===== src/rtl/hazard_ctrl_unit.sv =====
// Pipeline hazard controller: load-use stalls, control-transfer flushes,
// operand bypass selection and saturating stall/flush event counters.
module hazard_ctrl_unit #(
    parameter int unsigned REG_AW   = 5,
    parameter int unsigned LOAD_LAT = 3,
    parameter int unsigned CTRL_LAT = 2,
    parameter bit          ZERO_HW  = 1'b0,
    parameter int unsigned CNT_W    = 16
) (
    input  logic              clk,
    input  logic              rst,
    input  logic [REG_AW-1:0] rs1_d,
    input  logic [REG_AW-1:0] rs2_d,
    input  logic              use1_d,
    input  logic              use2_d,
    input  logic [REG_AW-1:0] rs1_e,
    input  logic [REG_AW-1:0] rs2_e,
    input  logic [REG_AW-1:0] rd_e,
    input  logic              regwrite_e,
    input  logic              memread_e,
    input  logic [REG_AW-1:0] rd_m,
    input  logic              regwrite_m,
    input  logic [REG_AW-1:0] rd_w,
    input  logic              regwrite_w,
    input  logic              taken_e,
    input  logic              cnt_clr,
    output logic              stallF_o,
    output logic              stallD_o,
    output logic              flushD_o,
    output logic              flushE_o,
    output logic [1:0]        bypA_sel_o,
    output logic [1:0]        bypB_sel_o,
    output logic [CNT_W-1:0]  stall_cnt_o,
    output logic [CNT_W-1:0]  flush_cnt_o
);

    localparam int unsigned MaxLat = (LOAD_LAT > CTRL_LAT) ? LOAD_LAT : CTRL_LAT;
    localparam int unsigned RemW   = $clog2(MaxLat) + 1;

    typedef enum logic [1:0] {StIdle, StLstall, StCflush} state_e;

    state_e           r_state, w_state_nxt;
    logic [RemW-1:0]  r_rem, w_rem_nxt;
    logic [CNT_W-1:0] r_stall_cnt, r_flush_cnt;
    logic             w_lu;
    logic             w_stallF, w_stallD, w_flushD, w_flushE;

    // Register 0 never matches when it is hardwired to zero.
    function automatic logic f_match(input logic [REG_AW-1:0] a, input logic [REG_AW-1:0] b);
        return (a == b) && !(ZERO_HW && (a == '0));
    endfunction

    function automatic logic [1:0] f_byp(input logic [REG_AW-1:0] rs);
        if (regwrite_m && f_match(rd_m, rs)) begin
            return 2'd1;
        end else if (regwrite_w && f_match(rd_w, rs)) begin
            return 2'd2;
        end
        return 2'd0;
    endfunction

    assign w_lu = memread_e && regwrite_e &&
                  ((use1_d && f_match(rd_e, rs1_d)) || (use2_d && f_match(rd_e, rs2_d)));

    // Bypass selects: M-stage result beats W-stage data.
    always_comb begin
        bypA_sel_o = f_byp(rs1_e);
        bypB_sel_o = f_byp(rs2_e);
    end

    // Next-state and stall/flush decode.
    always_comb begin
        w_state_nxt = r_state;
        w_rem_nxt   = r_rem;
        w_stallF    = 1'b0;
        w_stallD    = 1'b0;
        w_flushD    = 1'b0;
        w_flushE    = 1'b0;
        // A taken transfer wins in IDLE and LSTALL, and restarts CFLUSH.
        if (taken_e) begin
            w_flushD = 1'b1;
            w_flushE = 1'b1;
            if (CTRL_LAT > 1) begin
                w_state_nxt = StCflush;
                w_rem_nxt   = RemW'(CTRL_LAT - 1);
            end else begin
                w_state_nxt = StIdle;
                w_rem_nxt   = '0;
            end
        end else begin
            unique case (r_state)
                StIdle: begin
                    if (w_lu) begin
                        w_stallF = 1'b1;
                        w_stallD = 1'b1;
                        w_flushE = 1'b1;
                        if (LOAD_LAT > 1) begin
                            w_state_nxt = StLstall;
                            w_rem_nxt   = RemW'(LOAD_LAT - 1);
                        end
                    end
                end
                StLstall: begin
                    w_stallF = 1'b1;
                    w_stallD = 1'b1;
                    w_flushE = 1'b1;
                    if (r_rem <= RemW'(1)) begin
                        w_state_nxt = StIdle;
                        w_rem_nxt   = '0;
                    end else begin
                        w_rem_nxt = r_rem - RemW'(1);
                    end
                end
                StCflush: begin
                    // lu ignored: the D instruction is being flushed anyway.
                    w_flushD = 1'b1;
                    if (r_rem <= RemW'(1)) begin
                        w_state_nxt = StIdle;
                        w_rem_nxt   = '0;
                    end else begin
                        w_rem_nxt = r_rem - RemW'(1);
                    end
                end
                default: begin
                    w_state_nxt = StIdle;
                    w_rem_nxt   = '0;
                end
            endcase
        end
    end

    // Control outputs are held low for the whole reset pulse.
    assign stallF_o = w_stallF && !rst;
    assign stallD_o = w_stallD && !rst;
    assign flushD_o = w_flushD && !rst;
    assign flushE_o = w_flushE && !rst;

    // State and remaining-cycle register.
    always_ff @(posedge clk or posedge rst) begin
        if (rst) begin
            r_state <= StIdle;
            r_rem   <= '0;
        end else begin
            r_state <= w_state_nxt;
            r_rem   <= w_rem_nxt;
        end
    end

    // Saturating event counters; clear takes priority over counting.
    always_ff @(posedge clk or posedge rst) begin
        if (rst) begin
            r_stall_cnt <= '0;
            r_flush_cnt <= '0;
        end else if (cnt_clr) begin
            r_stall_cnt <= '0;
            r_flush_cnt <= '0;
        end else begin
            if (stallD_o && (r_stall_cnt != '1)) begin
                r_stall_cnt <= r_stall_cnt + CNT_W'(1);
            end
            if ((flushD_o || flushE_o) && (r_flush_cnt != '1)) begin
                r_flush_cnt <= r_flush_cnt + CNT_W'(1);
            end
        end
    end

    assign stall_cnt_o = r_stall_cnt;
    assign flush_cnt_o = r_flush_cnt;

endmodule


===== config.mk =====
export PLATFORM = ihp-sg13g2
export DESIGN_NAME = hazard_ctrl_unit
export DESIGN_NICKNAME = d
export VERILOG_FILES = /design/src/rtl/hazard_ctrl_unit.sv
export SDC_FILE = /design/constraint.sdc
export NUM_CORES = 1
export LEC_CHECK = 0
export BUFFER_PORTS_ARGS = -buffer_cell sg13g2_buf_4
export CORE_MARGIN = 22
export CORE_UTILIZATION = 25
export CTS_CLUSTER_SIZE = 6
export DETAILED_ROUTE_END_ITERATION = 7
export PLACE_DENSITY = 0.48
export RECOVER_POWER = 25
export SYNTH_ARGS = -nofsm -noshare
export SYNTH_HDL_FRONTEND = slang
export SYNTH_SLANG_ARGS = --single-unit

===== constraint.sdc =====
create_clock -name clk -period 2.5 [get_ports clk]
set_input_delay 0.5 -clock clk [delete_from_list [all_inputs] [get_ports clk]]
set_output_delay 0.5 -clock clk [all_outputs]
set_load 0.005 [all_outputs]

==> results of run 1 <==
==> placed cells by master (no fill, tap or decap), types with 2 or more instances in the layout <==
cell type      instances
and3_1                 3
buf_1                 20
or3_1                  6
xor2_1                24
xnor2_1                7
nor4_1                17
nor2b_1               25
o21ai_1                8
a221oi_1               4
or4_1                  3
dlygate4sd2_1          3
nand3_1                6
and4_1                 8
nor3_1                19
mux2_1                26
a21oi_1                6
nor2_1                39
and2_1                 5
dfrbpq_1              37
buf_4                 89
a22oi_1                2
inv_1                 19
or2_1                  2
nand2_1               18
nand4_1               10
==> per-stage QoR <==
| stage | hold WS, ns | setup WS (ns) | utilization, % |
|---|---|---|---|
| 6_report | 0.284 | 0.498 | 32.7 |
| 5_1_grt | 0.316 | 0.369 | 32.7 |
| 3_3_place_gp | 0.266 | 0.460 | 32.0 |
| 4_1_cts | 0.285 | 0.464 | 32.8 |
| 3_5_place_dp | 0.272 | 0.443 | 32.0 |
| 2_1_floorplan | 0.254 | 0.543 | - |
==> sequential cells by signal, indices dropped and copies added (netlist names) <==
name	cells
flush_cnt_o	16
r_rem	3
r_state	2
stall_cnt_o	16
==> area by class of cell <==
cell class / instances / share of cell area (%)
clock buffers: 9 / 2.14
clock inverters: 3 / 0.268
inverters: 16 / 1.43
multi-input cells: 243 / 44.1
flip-flops and latches: 37 / 29.7
repair buffers: 104 / 22.3
==> cells in the mapped netlist (all sizes together) <==
cell	count	share of area [%]
or2	2	0.39
nor3	20	4.0
a22oi	2	0.46
nor4	17	3.9
a21oi	6	1.2
xor2	24	7.4
xnor2	7	2.2
or3	6	1.6
mux2	26	10
nand3b	1	0.27
and3	3	0.81
nor2	40	6.3
o21ai	8	1.5
dfrbpq	37	39
nand2b	1	0.19
nor2b	25	4.8
nand3	6	1.2
nand4	10	2.3
inv	16	1.9
a21o	1	0.27
or4	3	0.93
buf	14	2.2
and2	5	0.97
a221oi	4	1.2
nand2	18	2.8
and4	8	2.5
==> worst min-delay path: stages (launching register included) <==
cell and delay, ns:
dfrbpq_1 0.18, nand2_1 0.04, a21oi_1 0.03
==> worst paths after layout <==
path,startpoint,end,slack (ns),cells past startpoint
min in group asynchronous,rst,stall_cnt_o[8]$_DFFE_PP0P_,0.77,3
setup reg to reg,stall_cnt_o[0]$_DFFE_PP0P_,stall_cnt_o[7]$_DFFE_PP0P_,1.02,5
setup / recovery,rd_e[1],flushE_o,0.50,7
hold / removal,r_rem[2]$_DFFE_PP0P_,r_rem[2]$_DFFE_PP0P_,0.28,2
max in group asynchronous,rst,flush_cnt_o[7]$_DFFE_PP0P_,1.20,5
hold reg to reg,r_rem[2]$_DFFE_PP0P_,r_rem[2]$_DFFE_PP0P_,0.28,2
==> power breakdown <==
group | total [uW] | switching (uW) | internal [uW]
clock | 279 | 143 | 136
sequential | 808 | 3.89 | 804
combinational | 133 | 62.9 | 70.0
total | 1220 | 210 | 1010
==> metal layers <==
metal / global-route usage (%) / vias up
Metal3: 8.32 / 12
Metal4: 0 / 0
Metal1: - / 1319
Metal5: 0 / -
Metal2: 10.6 / 1106
==> kinds of logic after synthesis <==
group,count (synthesis),synth area share [%]
AO/OA/AOI/OAI,21,4.68
XOR/XNOR,31,9.59
buffers and inverters,30,4.10
flip-flops,37,38.6
multiplexers,26,10.1
AND/OR/NAND/NOR,165,33.0
==> metrics.txt, run 1 <==
# TYPE chip_impl_metric gauge
chip_impl_metric{name="max_fanout_violation_count",unit=""} 0
chip_impl_metric{name="post-cts-setup-buffers",unit=""} 0
chip_impl_metric{name="grt-ovfl-total",unit=""} 0
chip_impl_metric{name="skew",unit="ns"} 0.00584
chip_impl_metric{name="setup-violations-final",unit=""} 0
chip_impl_metric{name="avgViaCountPerCell",unit=""} 5.92
chip_impl_info{name="clockRootBuffer",value="buf_4"} 1
chip_impl_metric{name="filler_cell_count",unit=""} 1240
chip_impl_metric{name="finalCritPeriodShare",unit="%"} 80.1
chip_impl_info{name="highest-signal-layer",value="Metal4"} 1
chip_impl_metric{name="max-cap-violations",unit=""} 0
chip_impl_metric{name="final-instance-count-excl-fill",unit=""} 412
chip_impl_metric{name="multi_input_comb_area",unit="mm2"} 0.00269
chip_impl_metric{name="critical_path_required",unit="ns"} 2.00
chip_impl_info{name="cell_type_group_with_the_largest_total_delay_on_the_critical_path",value="simple AND/OR/NAND/NOR gates"} 1
chip_impl_metric{name="slew-limit-headroom",unit="%"} 80.4
chip_impl_metric{name="seq_cells_post_synth",unit=""} 37
chip_impl_metric{name="clkLatencyLatePin",unit="ns"} 0.23
chip_impl_metric{name="flow.area_growth_from_synthesis",unit="%"} 29.8
chip_impl_metric{name="antenna_violations_before_repair",unit=""} 0
chip_impl_metric{name="firstDrtPassIters",unit=""} 4
chip_impl_metric{name="worst_pin_slew",unit="ns"} 0.493
chip_impl_metric{name="dieArea",unit="mm2"} 0.0328
chip_impl_metric{name="wirelength",unit="mm"} 11.0
chip_impl_metric{name="fin_tns_setup",unit="ns"} 0
chip_impl_metric{name="num-nets-final",unit=""} 456
chip_impl_metric{name="hold_buffers",unit=""} 0
chip_impl_metric{name="routed-wl-metal4",unit="um"} 29
chip_impl_info{name="unrepaired_setup_endpoints_after_global_routing",value="no"} 1
chip_impl_metric{name="htreeDepth",unit=""} 3
chip_impl_metric{name="grt_start_max_net_pins",unit=""} 9
chip_impl_metric{name="synth.cell_area",unit="mm2"} 0.00469
chip_impl_metric{name="slowest_delay",unit="ns"} 0.26
chip_impl_metric{name="critical_path_buf_inv_count",unit=""} 2
chip_impl_info{name="cts_tree",value="built"} 1
chip_impl_metric{name="power_leakage",unit="uW"} 0.815
chip_impl_info{name="start_kind",value="input port"} 1
chip_impl_metric{name="boundaryPins",unit=""} 85
chip_impl_metric{name="routabilityCongestion",unit=""} 0.584
chip_impl_metric{name="timing_max_transition_violations_final",unit=""} 0
chip_impl_metric{name="coreArea",unit="mm2"} 0.0186
chip_impl_metric{name="drive_gt1_share",unit="%"} 22.3
chip_impl_info{name="timing.hold.worst.class",value="flop to flop"} 1
chip_impl_metric{name="rows",unit=""} 36
chip_impl_metric{name="design_area",unit="mm2"} 0.00609
chip_impl_info{name="crit_type",value="input port to primary output"} 1
chip_impl_metric{name="antennaDiodeCount",unit=""} 0
chip_impl_metric{name="first_global_vias",unit=""} 2629
chip_impl_metric{name="yosysUniqueCellTypes",unit=""} 29
chip_impl_metric{name="numCtsBuffers",unit=""} 9
chip_impl_metric{name="cp_data_arrival_time",unit="ns"} 1.50
chip_impl_metric{name="highest_achievable_clock_rate",unit="MHz"} 499
chip_impl_metric{name="routed-wl-metal3",unit="mm"} 5.62
chip_impl_metric{name="finalHoldViolCount",unit=""} 0
chip_impl_metric{name="placed_cells_incl_taps",unit=""} 400
chip_impl_info{name="critical-path-top-cell-by-count",value="buf_4"} 1
chip_impl_info{name="critical-path-slowest-cell",value="nor4_1"} 1
chip_impl_metric{name="clock_sink_count",unit=""} 37
chip_impl_metric{name="ys_seq_area_share",unit="%"} 38.6
chip_impl_metric{name="power_per_cell_area",unit="mW/mm2"} 200
chip_impl_metric{name="drc_errors",unit=""} 0
chip_impl_metric{name="drt-initial-drc-count",unit=""} 80
chip_impl_metric{name="grt_pass1_wl",unit="mm"} 17.5
chip_impl_metric{name="design_power_total",unit="uW"} 1220
chip_impl_metric{name="die_w",unit="um"} 181
chip_impl_metric{name="path_clk_slew",unit="ns"} 0.04
chip_impl_metric{name="layout_min_cycle_time",unit="ns"} 2.00
chip_impl_metric{name="initial_utilization",unit="%"} 25.2
chip_impl_metric{name="metal2Wirelength",unit="mm"} 5.35
chip_impl_metric{name="numPortBuffers",unit=""} 84
chip_impl_metric{name="layout.area.seq",unit="mm2"} 0.00181
chip_impl_metric{name="die_height",unit="um"} 181
chip_impl_info{name="worstPathCellList",value="buf_4 > xor2_1 > nor4_1 > a221oi_1 > o21ai_1 > and2_1 > buf_4"} 1
chip_impl_metric{name="route.antenna.remaining_nets",unit=""} 0
chip_impl_metric{name="synthesis.nets",unit=""} 355
chip_impl_metric{name="synth-warning-count",unit=""} 1
chip_impl_metric{name="tapcell_cnt",unit=""} 0
chip_impl_metric{name="max-vdd-ir-drop",unit="uV"} 3050
chip_impl_metric{name="syn-mean-instance-area",unit="um2"} 15.1
chip_impl_metric{name="crit_fanout",unit=""} 3
chip_impl_metric{name="num_vias",unit=""} 2437
chip_impl_metric{name="syn_inst",unit=""} 310
chip_impl_metric{name="max-clock-path-buffers",unit=""} 2
chip_impl_metric{name="drt-wirelength-per-cell",unit="um"} 26.7
chip_impl_metric{name="grtUsageTotal",unit="%"} 4.66
chip_impl_metric{name="ctsResizeCount",unit=""} 0
chip_impl_info{name="worst_setup_path_end_kind",value="primary output"} 1
chip_impl_metric{name="post-dp-hpwl",unit="mm"} 9.06
chip_impl_metric{name="post_dp_cell_area",unit="mm2"} 0.00595
chip_impl_info{name="outcome",value="finished clean"} 1
No activity file was read; power rests on OpenSTA's default activity.
==> inputs of run 2 (changes only) <==
==> constraint.sdc (replaced) <==
create_clock -name clk -period 2 [get_ports clk]
set_input_delay 0.4 -clock clk [delete_from_list [all_inputs] [get_ports clk]]
set_output_delay 0.4 -clock clk [all_outputs]
set_load 0.005 [all_outputs]
==> metrics.txt, run 2 (synthesized netlist as in run 1, its figures left out) <==
# TYPE chip_impl_metric gauge
chip_impl_info{name="outcome",value="finished clean"} 1
chip_impl_metric{name="grt-ovfl-total",unit=""} 0
chip_impl_metric{name="finalCritPeriodShare",unit="%"} 88.2
chip_impl_metric{name="antenna_violations_before_repair",unit=""} 0
chip_impl_info{name="timing.hold.worst.class",value="flop to flop"} 1
chip_impl_metric{name="highest_achievable_clock_rate",unit="MHz"} 567
chip_impl_metric{name="numPortBuffers",unit=""} 84
chip_impl_metric{name="max-clock-path-buffers",unit=""} 2
chip_impl_metric{name="max-cap-violations",unit=""} 0
chip_impl_metric{name="post-cts-setup-buffers",unit=""} 0
chip_impl_metric{name="worst_hold_path.num_cells",unit=""} 2
chip_impl_metric{name="power.share.sequential",unit="%"} 66.0
chip_impl_metric{name="numCtsBuffers",unit=""} 9
chip_impl_metric{name="setup-violations-final",unit=""} 0
chip_impl_metric{name="hold_buffers",unit=""} 0
chip_impl_metric{name="timing_max_transition_violations_final",unit=""} 0
chip_impl_info{name="highest-signal-layer",value="Metal4"} 1
chip_impl_metric{name="critical_path_required",unit="ns"} 1.60
chip_impl_metric{name="grt_pass1_wl",unit="mm"} 17.8
chip_impl_metric{name="ctsResizeCount",unit=""} 0
chip_impl_metric{name="antennaDiodeCount",unit=""} 0
chip_impl_metric{name="cp_data_arrival_time",unit="ns"} 1.36
chip_impl_info{name="layout_commonest_cell",value="buf_4"} 1
chip_impl_info{name="worst_setup_path_end_kind",value="primary output"} 1
chip_impl_metric{name="slew-limit-headroom",unit="%"} 85.7
chip_impl_metric{name="clkLatencyLatePin",unit="ns"} 0.23
chip_impl_metric{name="firstDrtPassIters",unit=""} 4
chip_impl_metric{name="cell_internal_pwr",unit="uW"} 1270
chip_impl_metric{name="drc_errors",unit=""} 0
chip_impl_metric{name="tapcell_cnt",unit=""} 0
chip_impl_metric{name="worst_reg_to_reg_path_cell_count",unit=""} 5
chip_impl_metric{name="power_leakage",unit="uW"} 0.810
chip_impl_metric{name="final.setup.worst_slack",unit="ns"} 0.236
chip_impl_metric{name="layout_min_cycle_time",unit="ns"} 1.76
chip_impl_metric{name="flow.area_growth_from_synthesis",unit="%"} 31.1
chip_impl_metric{name="fin_tns_setup",unit="ns"} 0
chip_impl_metric{name="metal2Wirelength",unit="mm"} 5.46
chip_impl_metric{name="drt-wirelength-per-cell",unit="um"} 26.8
chip_impl_metric{name="first_global_vias",unit=""} 2709
chip_impl_metric{name="boundaryPins",unit=""} 85
chip_impl_info{name="cts_tree",value="built"} 1
chip_impl_metric{name="htreeDepth",unit=""} 3
chip_impl_metric{name="route.antenna.remaining_nets",unit=""} 0
chip_impl_metric{name="die_w",unit="um"} 181
chip_impl_metric{name="switching_power_summed_over_all_nets",unit="uW"} 265
chip_impl_metric{name="drive_gt1_share",unit="%"} 23.0
chip_impl_metric{name="dieArea",unit="mm2"} 0.0328
chip_impl_metric{name="path_clk_slew",unit="ns"} 0.04
chip_impl_metric{name="clock_power_share",unit="%"} 22.9
chip_impl_info{name="start_kind",value="input port"} 1
chip_impl_info{name="crit_type",value="input port to primary output"} 1
chip_impl_metric{name="routabilityCongestion",unit=""} 0.583
chip_impl_metric{name="place_worst_setup_slack",unit="ns"} 0.178
chip_impl_metric{name="power.combinational.fraction",unit="%"} 11.1
chip_impl_metric{name="die_height",unit="um"} 181
chip_impl_metric{name="power_per_cell_area",unit="mW/mm2"} 249
chip_impl_metric{name="num_vias",unit=""} 2415
chip_impl_metric{name="drt-initial-drc-count",unit=""} 77
chip_impl_metric{name="skew",unit="ns"} 0.00326
chip_impl_metric{name="grt_start_max_net_pins",unit=""} 9
chip_impl_metric{name="power_switching_share",unit="%"} 17.3
chip_impl_metric{name="post-dp-hpwl",unit="mm"} 9.22
chip_impl_metric{name="coreArea",unit="mm2"} 0.0186
chip_impl_metric{name="finish.utilization",unit="%"} 33.1
chip_impl_metric{name="design_power_total",unit="uW"} 1530
chip_impl_metric{name="rows",unit=""} 36
chip_impl_metric{name="num-nets-final",unit=""} 461
chip_impl_metric{name="worst_pin_slew",unit="ns"} 0.358
chip_impl_metric{name="routed-wl-metal4",unit="um"} 58
chip_impl_metric{name="max-vdd-ir-drop",unit="uV"} 7680
chip_impl_metric{name="grtUsageTotal",unit="%"} 4.76
chip_impl_info{name="layout.cells.most_common_list",value="89 x buf_4, 39 x nor2_1, 37 x dfrbpq_1"} 1
chip_impl_metric{name="wirelength",unit="mm"} 11.2
chip_impl_metric{name="crit_fanout",unit=""} 8
chip_impl_metric{name="initial_utilization",unit="%"} 25.2
chip_impl_info{name="unrepaired_setup_endpoints_after_global_routing",value="no"} 1
chip_impl_metric{name="clock_sink_count",unit=""} 37
chip_impl_metric{name="max_fanout_violation_count",unit=""} 0
chip_impl_metric{name="routed-wl-metal3",unit="mm"} 5.66
chip_impl_metric{name="avgViaCountPerCell",unit=""} 5.79
chip_impl_info{name="clockRootBuffer",value="buf_4"} 1
chip_impl_metric{name="finalHoldViolCount",unit=""} 0
-- run 2: power by group through the flow --
stage | sequential (uW) | combinational [uW] | clock, uW
2_1_floorplan | 1020 | 79.7 | 0
3_3_place_gp | 1020 | 169 | 0
3_5_place_dp | 1020 | 172 | 0
4_1_cts | 1010 | 173 | 369
5_1_grt | 1010 | 187 | 399
6_report | 1010 | 171 | 351
-- run 2: final timing paths --
path	from	endpoint	slack, ns
max reg2reg	stall_cnt_o[0]$_DFFE_PP0P_	stall_cnt_o[4]$_DFFE_PP0P_	0.49
min in group asynchronous	rst	stall_cnt_o[15]$_DFFE_PP0P_	0.62
max in group asynchronous	rst	flush_cnt_o[4]$_DFFE_PP0P_	0.77
max	rd_e[1]	stallD_o	0.24
min reg2reg	r_rem[2]$_DFFE_PP0P_	r_rem[2]$_DFFE_PP0P_	0.28
min	r_rem[2]$_DFFE_PP0P_	r_rem[2]$_DFFE_PP0P_	0.28
-- run 2: final cells by class --
class                           instances  area (um2)
Clock inverter                          3        16.3
Fill cell                            1237       12500
Sequential cell                        37        1810
Inverter                               16        87.1
Timing Repair Buffer                  109        1420
Multi-Input combinational cell        243        2690
Clock buffer                            9         131
-- run 2: layer usage --
layer / vias up / GRT usage, %
Metal5: - / 0
Metal4: 0 / 0
Metal3: 10 / 8.34
Metal2: 1078 / 11.0
Metal1: 1327 / -
-- run 2: per-stage QoR --
| step | cells | cell area [um2] | hold WS, ns |
|---|---|---|---|
| finish | 417 | 6150 | 0.283 |
| detailed placement | 405 | 6010 | 0.272 |
| global route | 417 | 6150 | 0.307 |
| CTS | 417 | 6160 | 0.286 |
| floorplan | 310 | 4690 | 0.254 |
| global placement | 405 | 6010 | 0.272 |
-- run 2: critical path, cell delays in order --
cell	delay [ns]
buf_4	0.06
xor2_1	0.10
nor4_1	0.23
a221oi_1	0.18
buf_2	0.15
nor2_1	0.11
buf_4	0.12
==> inputs of run 3 (changes only) <==
--- a/config.mk
+++ b/config.mk
@@ -7,10 +7,10 @@
 export LEC_CHECK = 0
 export BUFFER_PORTS_ARGS = -buffer_cell sg13g2_buf_4
 export CORE_MARGIN = 22
-export CORE_UTILIZATION = 25
+export CORE_UTILIZATION = 35
 export CTS_CLUSTER_SIZE = 6
 export DETAILED_ROUTE_END_ITERATION = 7
-export PLACE_DENSITY = 0.48
+export PLACE_DENSITY = 0.61
 export RECOVER_POWER = 25
 export SYNTH_ARGS = -nofsm -noshare
 export SYNTH_HDL_FRONTEND = slang
==> constraint.sdc (replaced) <==
create_clock -name clk -period 2.1 [get_ports clk]
set_input_delay 0.42 -clock clk [delete_from_list [all_inputs] [get_ports clk]]
set_output_delay 0.42 -clock clk [all_outputs]
set_load 0.005 [all_outputs]
==> metrics.txt, run 3 (synthesized netlist as in run 1, its figures left out) <==
# TYPE chip_impl_metric gauge
chip_impl_info{name="outcome",value="finished clean"} 1
chip_impl_metric{name="flow.area_growth_from_synthesis",unit="%"} 30.0
chip_impl_metric{name="cp_data_arrival_time",unit="ns"} 1.43
chip_impl_metric{name="worst_hold_path.num_cells",unit=""} 2
chip_impl_metric{name="skew",unit="ns"} 0.00840
chip_impl_metric{name="numCtsBuffers",unit=""} 9
chip_impl_metric{name="antenna_violations_before_repair",unit=""} 0
chip_impl_metric{name="num_vias",unit=""} 2425
chip_impl_metric{name="grtUsageTotal",unit="%"} 5.66
chip_impl_info{name="layout_commonest_cell",value="buf_4"} 1
chip_impl_metric{name="max-cap-violations",unit=""} 0
chip_impl_metric{name="final-instance-count-excl-fill",unit=""} 414
chip_impl_info{name="regToRegEndpoint",value="stall_cnt_o[7]$_DFFE_PP0P_"} 1
chip_impl_metric{name="avgViaCountPerCell",unit=""} 5.86
chip_impl_metric{name="worst_pin_slew",unit="ns"} 0.384
chip_impl_metric{name="max-clock-path-buffers",unit=""} 2
chip_impl_metric{name="crit_fanout",unit=""} 4
chip_impl_metric{name="rows",unit=""} 30
chip_impl_metric{name="post_dp_cell_area",unit="mm2"} 0.00597
chip_impl_metric{name="worst_reg_to_reg_path_cell_count",unit=""} 5
chip_impl_metric{name="drt-initial-drc-count",unit=""} 87
chip_impl_info{name="clockRootBuffer",value="buf_4"} 1
chip_impl_info{name="critical-path-slowest-cell",value="nor4_1"} 1
chip_impl_metric{name="wirelength",unit="mm"} 10.6
chip_impl_info{name="rr_startpoint",value="stall_cnt_o[0]$_DFFE_PP0P_"} 1
chip_impl_metric{name="die_height",unit="um"} 160
chip_impl_info{name="crit_type",value="input port to primary output"} 1
chip_impl_metric{name="boundaryPins",unit=""} 85
chip_impl_info{name="worstPathCellList",value="buf_1 > xor2_1 > nor4_1 > a221oi_1 > o21ai_1 > and2_1 > buf_4"} 1
chip_impl_metric{name="timing.reg2reg.setup_slack",unit="ns"} 0.51
chip_impl_metric{name="tapcell_cnt",unit=""} 0
chip_impl_metric{name="clock_sink_count",unit=""} 37
chip_impl_metric{name="place_worst_setup_slack",unit="ns"} 0.193
chip_impl_info{name="start_kind",value="input port"} 1
chip_impl_metric{name="max_fanout_violation_count",unit=""} 0
chip_impl_metric{name="num-nets-final",unit=""} 458
chip_impl_metric{name="firstDrtPassIters",unit=""} 4
chip_impl_metric{name="power_leakage",unit="uW"} 0.467
chip_impl_info{name="worst_setup_path_end_kind",value="primary output"} 1
chip_impl_metric{name="setup-violations-final",unit=""} 0
chip_impl_metric{name="drive_gt1_share",unit="%"} 22.0
chip_impl_metric{name="finalCritPeriodShare",unit="%"} 88.1
chip_impl_metric{name="design_area",unit="mm2"} 0.00610
chip_impl_metric{name="critical_path_buf_inv_count",unit=""} 2
chip_impl_metric{name="path_clk_slew",unit="ns"} 0.04
chip_impl_info{name="cts_tree",value="built"} 1
chip_impl_metric{name="final.setup.worst_slack",unit="ns"} 0.251
chip_impl_metric{name="post-dp-hpwl",unit="mm"} 8.87
chip_impl_info{name="origin_of_the_worst_min_delay_path",value="r_rem[2]$_DFFE_PP0P_"} 1
chip_impl_metric{name="slowest_delay",unit="ns"} 0.26
chip_impl_metric{name="grt-ovfl-total",unit=""} 0
chip_impl_metric{name="first_global_vias",unit=""} 2565
chip_impl_metric{name="timing_max_transition_violations_final",unit=""} 0
chip_impl_info{name="cell_type_group_with_the_largest_total_delay_on_the_critical_path",value="simple AND/OR/NAND/NOR gates"} 1
chip_impl_metric{name="slew-limit-headroom",unit="%"} 84.7
chip_impl_metric{name="power_per_cell_area",unit="mW/mm2"} 237
chip_impl_metric{name="highest_achievable_clock_rate",unit="MHz"} 541
chip_impl_metric{name="grt_start_max_net_pins",unit=""} 9
chip_impl_metric{name="routabilityCongestion",unit=""} 0.591
chip_impl_metric{name="placed_cells_incl_taps",unit=""} 402
chip_impl_info{name="timing.hold.worst.class",value="flop to flop"} 1
chip_impl_metric{name="route.antenna.remaining_nets",unit=""} 0
chip_impl_metric{name="numPortBuffers",unit=""} 84
chip_impl_metric{name="hold_buffers",unit=""} 0
chip_impl_metric{name="fin_tns_setup",unit="ns"} 0
chip_impl_metric{name="max-vdd-ir-drop",unit="uV"} 3240
chip_impl_info{name="whs_endpoint",value="r_rem[2]$_DFFE_PP0P_"} 1
chip_impl_info{name="layout.cells.most_common_list",value="88 x buf_4, 39 x nor2_1, 37 x dfrbpq_1"} 1
chip_impl_metric{name="critical_path_required",unit="ns"} 1.68
chip_impl_metric{name="finalHoldViolCount",unit=""} 0
chip_impl_info{name="unrepaired_setup_endpoints_after_global_routing",value="no"} 1
chip_impl_metric{name="coreArea",unit="mm2"} 0.0131
chip_impl_metric{name="ctsResizeCount",unit=""} 0
chip_impl_metric{name="dieArea",unit="mm2"} 0.0255
chip_impl_metric{name="die_w",unit="um"} 160
chip_impl_metric{name="antennaDiodeCount",unit=""} 0
chip_impl_metric{name="initial_utilization",unit="%"} 35.8
chip_impl_metric{name="clkLatencyLatePin",unit="ns"} 0.23
chip_impl_metric{name="htreeDepth",unit=""} 3
chip_impl_metric{name="grt_pass1_wl",unit="mm"} 16.3
chip_impl_metric{name="layout_min_cycle_time",unit="ns"} 1.85
chip_impl_metric{name="drc_errors",unit=""} 0
chip_impl_metric{name="drt-wirelength-per-cell",unit="um"} 25.5
chip_impl_metric{name="post-cts-setup-buffers",unit=""} 0
==> run 3: cell types whose count changed in the layout (fill, tap and decap cells not counted), sizes merged <==
cell  change
buf       -3
==> run 3: how the worst max path moves through the flow <==
| stage | depth (start not counted) | end | slack (ns) | start |
|---|---|---|---|---|
| 6_report | 7 | flushE_o | 0.25 | rd_e[1] |
| 5_1_grt | 7 | flushE_o | 0.16 | rd_e[1] |
| 4_1_cts | 7 | flushE_o | 0.28 | rd_e[1] |
| 3_5_place_dp | 8 | stall_cnt_o[11]$_DFFE_PP0P_ | 0.19 | rd_e[1] |
| 3_3_place_gp | 8 | stall_cnt_o[3]$_DFFE_PP0P_ | 0.22 | rd_e[1] |
| 2_1_floorplan | 6 | flush_cnt_o[9]$_DFFE_PP0P_ | 0.22 | rst |
==> run 3: report_power, final <==
part / switching, uW / internal (uW) / total [uW]
sequential: 4.64 / 957 / 962
combinational: 74.5 / 83.2 / 158
clock: 166 / 161 / 328
==> run 3: worst reg2reg max path: cells and delay by family (launching register included) <==
| kind | cells | stage delay [ns] |
|---|---|---|
| simple gates | 3 | 0.73 |
| compound gates | 1 | 0.35 |
| flops | 1 | 0.25 |
| mux | 1 | 0.15 |
==> run 3: per-layer routing <==
metal / up-vias / wire, um / part of all wire (%) / track usage [%]
Metal3: 24 / 5330 / 50 / 10.2
Metal5: - / 0 / 0 / 0
Metal4: 0 / 86 / 0.81 / 0
Metal1: 1326 / - / - / -
Metal2: 1075 / 5150 / 49 / 12.7
==> run 3: cell type report <==
type                       count  area, um2
timing repair buffer         106       1370
clock inverter                 3       16.3
fill                         814       7020
inverter                      16       87.1
multi-input combinational    243       2690
clock buffer                   9        131
sequential                    37       1810
==> run 3: through the flow <==
| stage | hold slack, ns | power [uW] | util [%] |
|---|---|---|---|
| after global routing | 0.298 | 1500 | 46.5 |
| final | 0.279 | 1450 | 46.5 |
| after CTS | 0.286 | 1460 | 46.6 |
| after detailed placement | 0.273 | 1130 | 45.5 |
| after floorplan | 0.254 | 1050 | - |
| after global placement | 0.266 | 1130 | 45.5 |
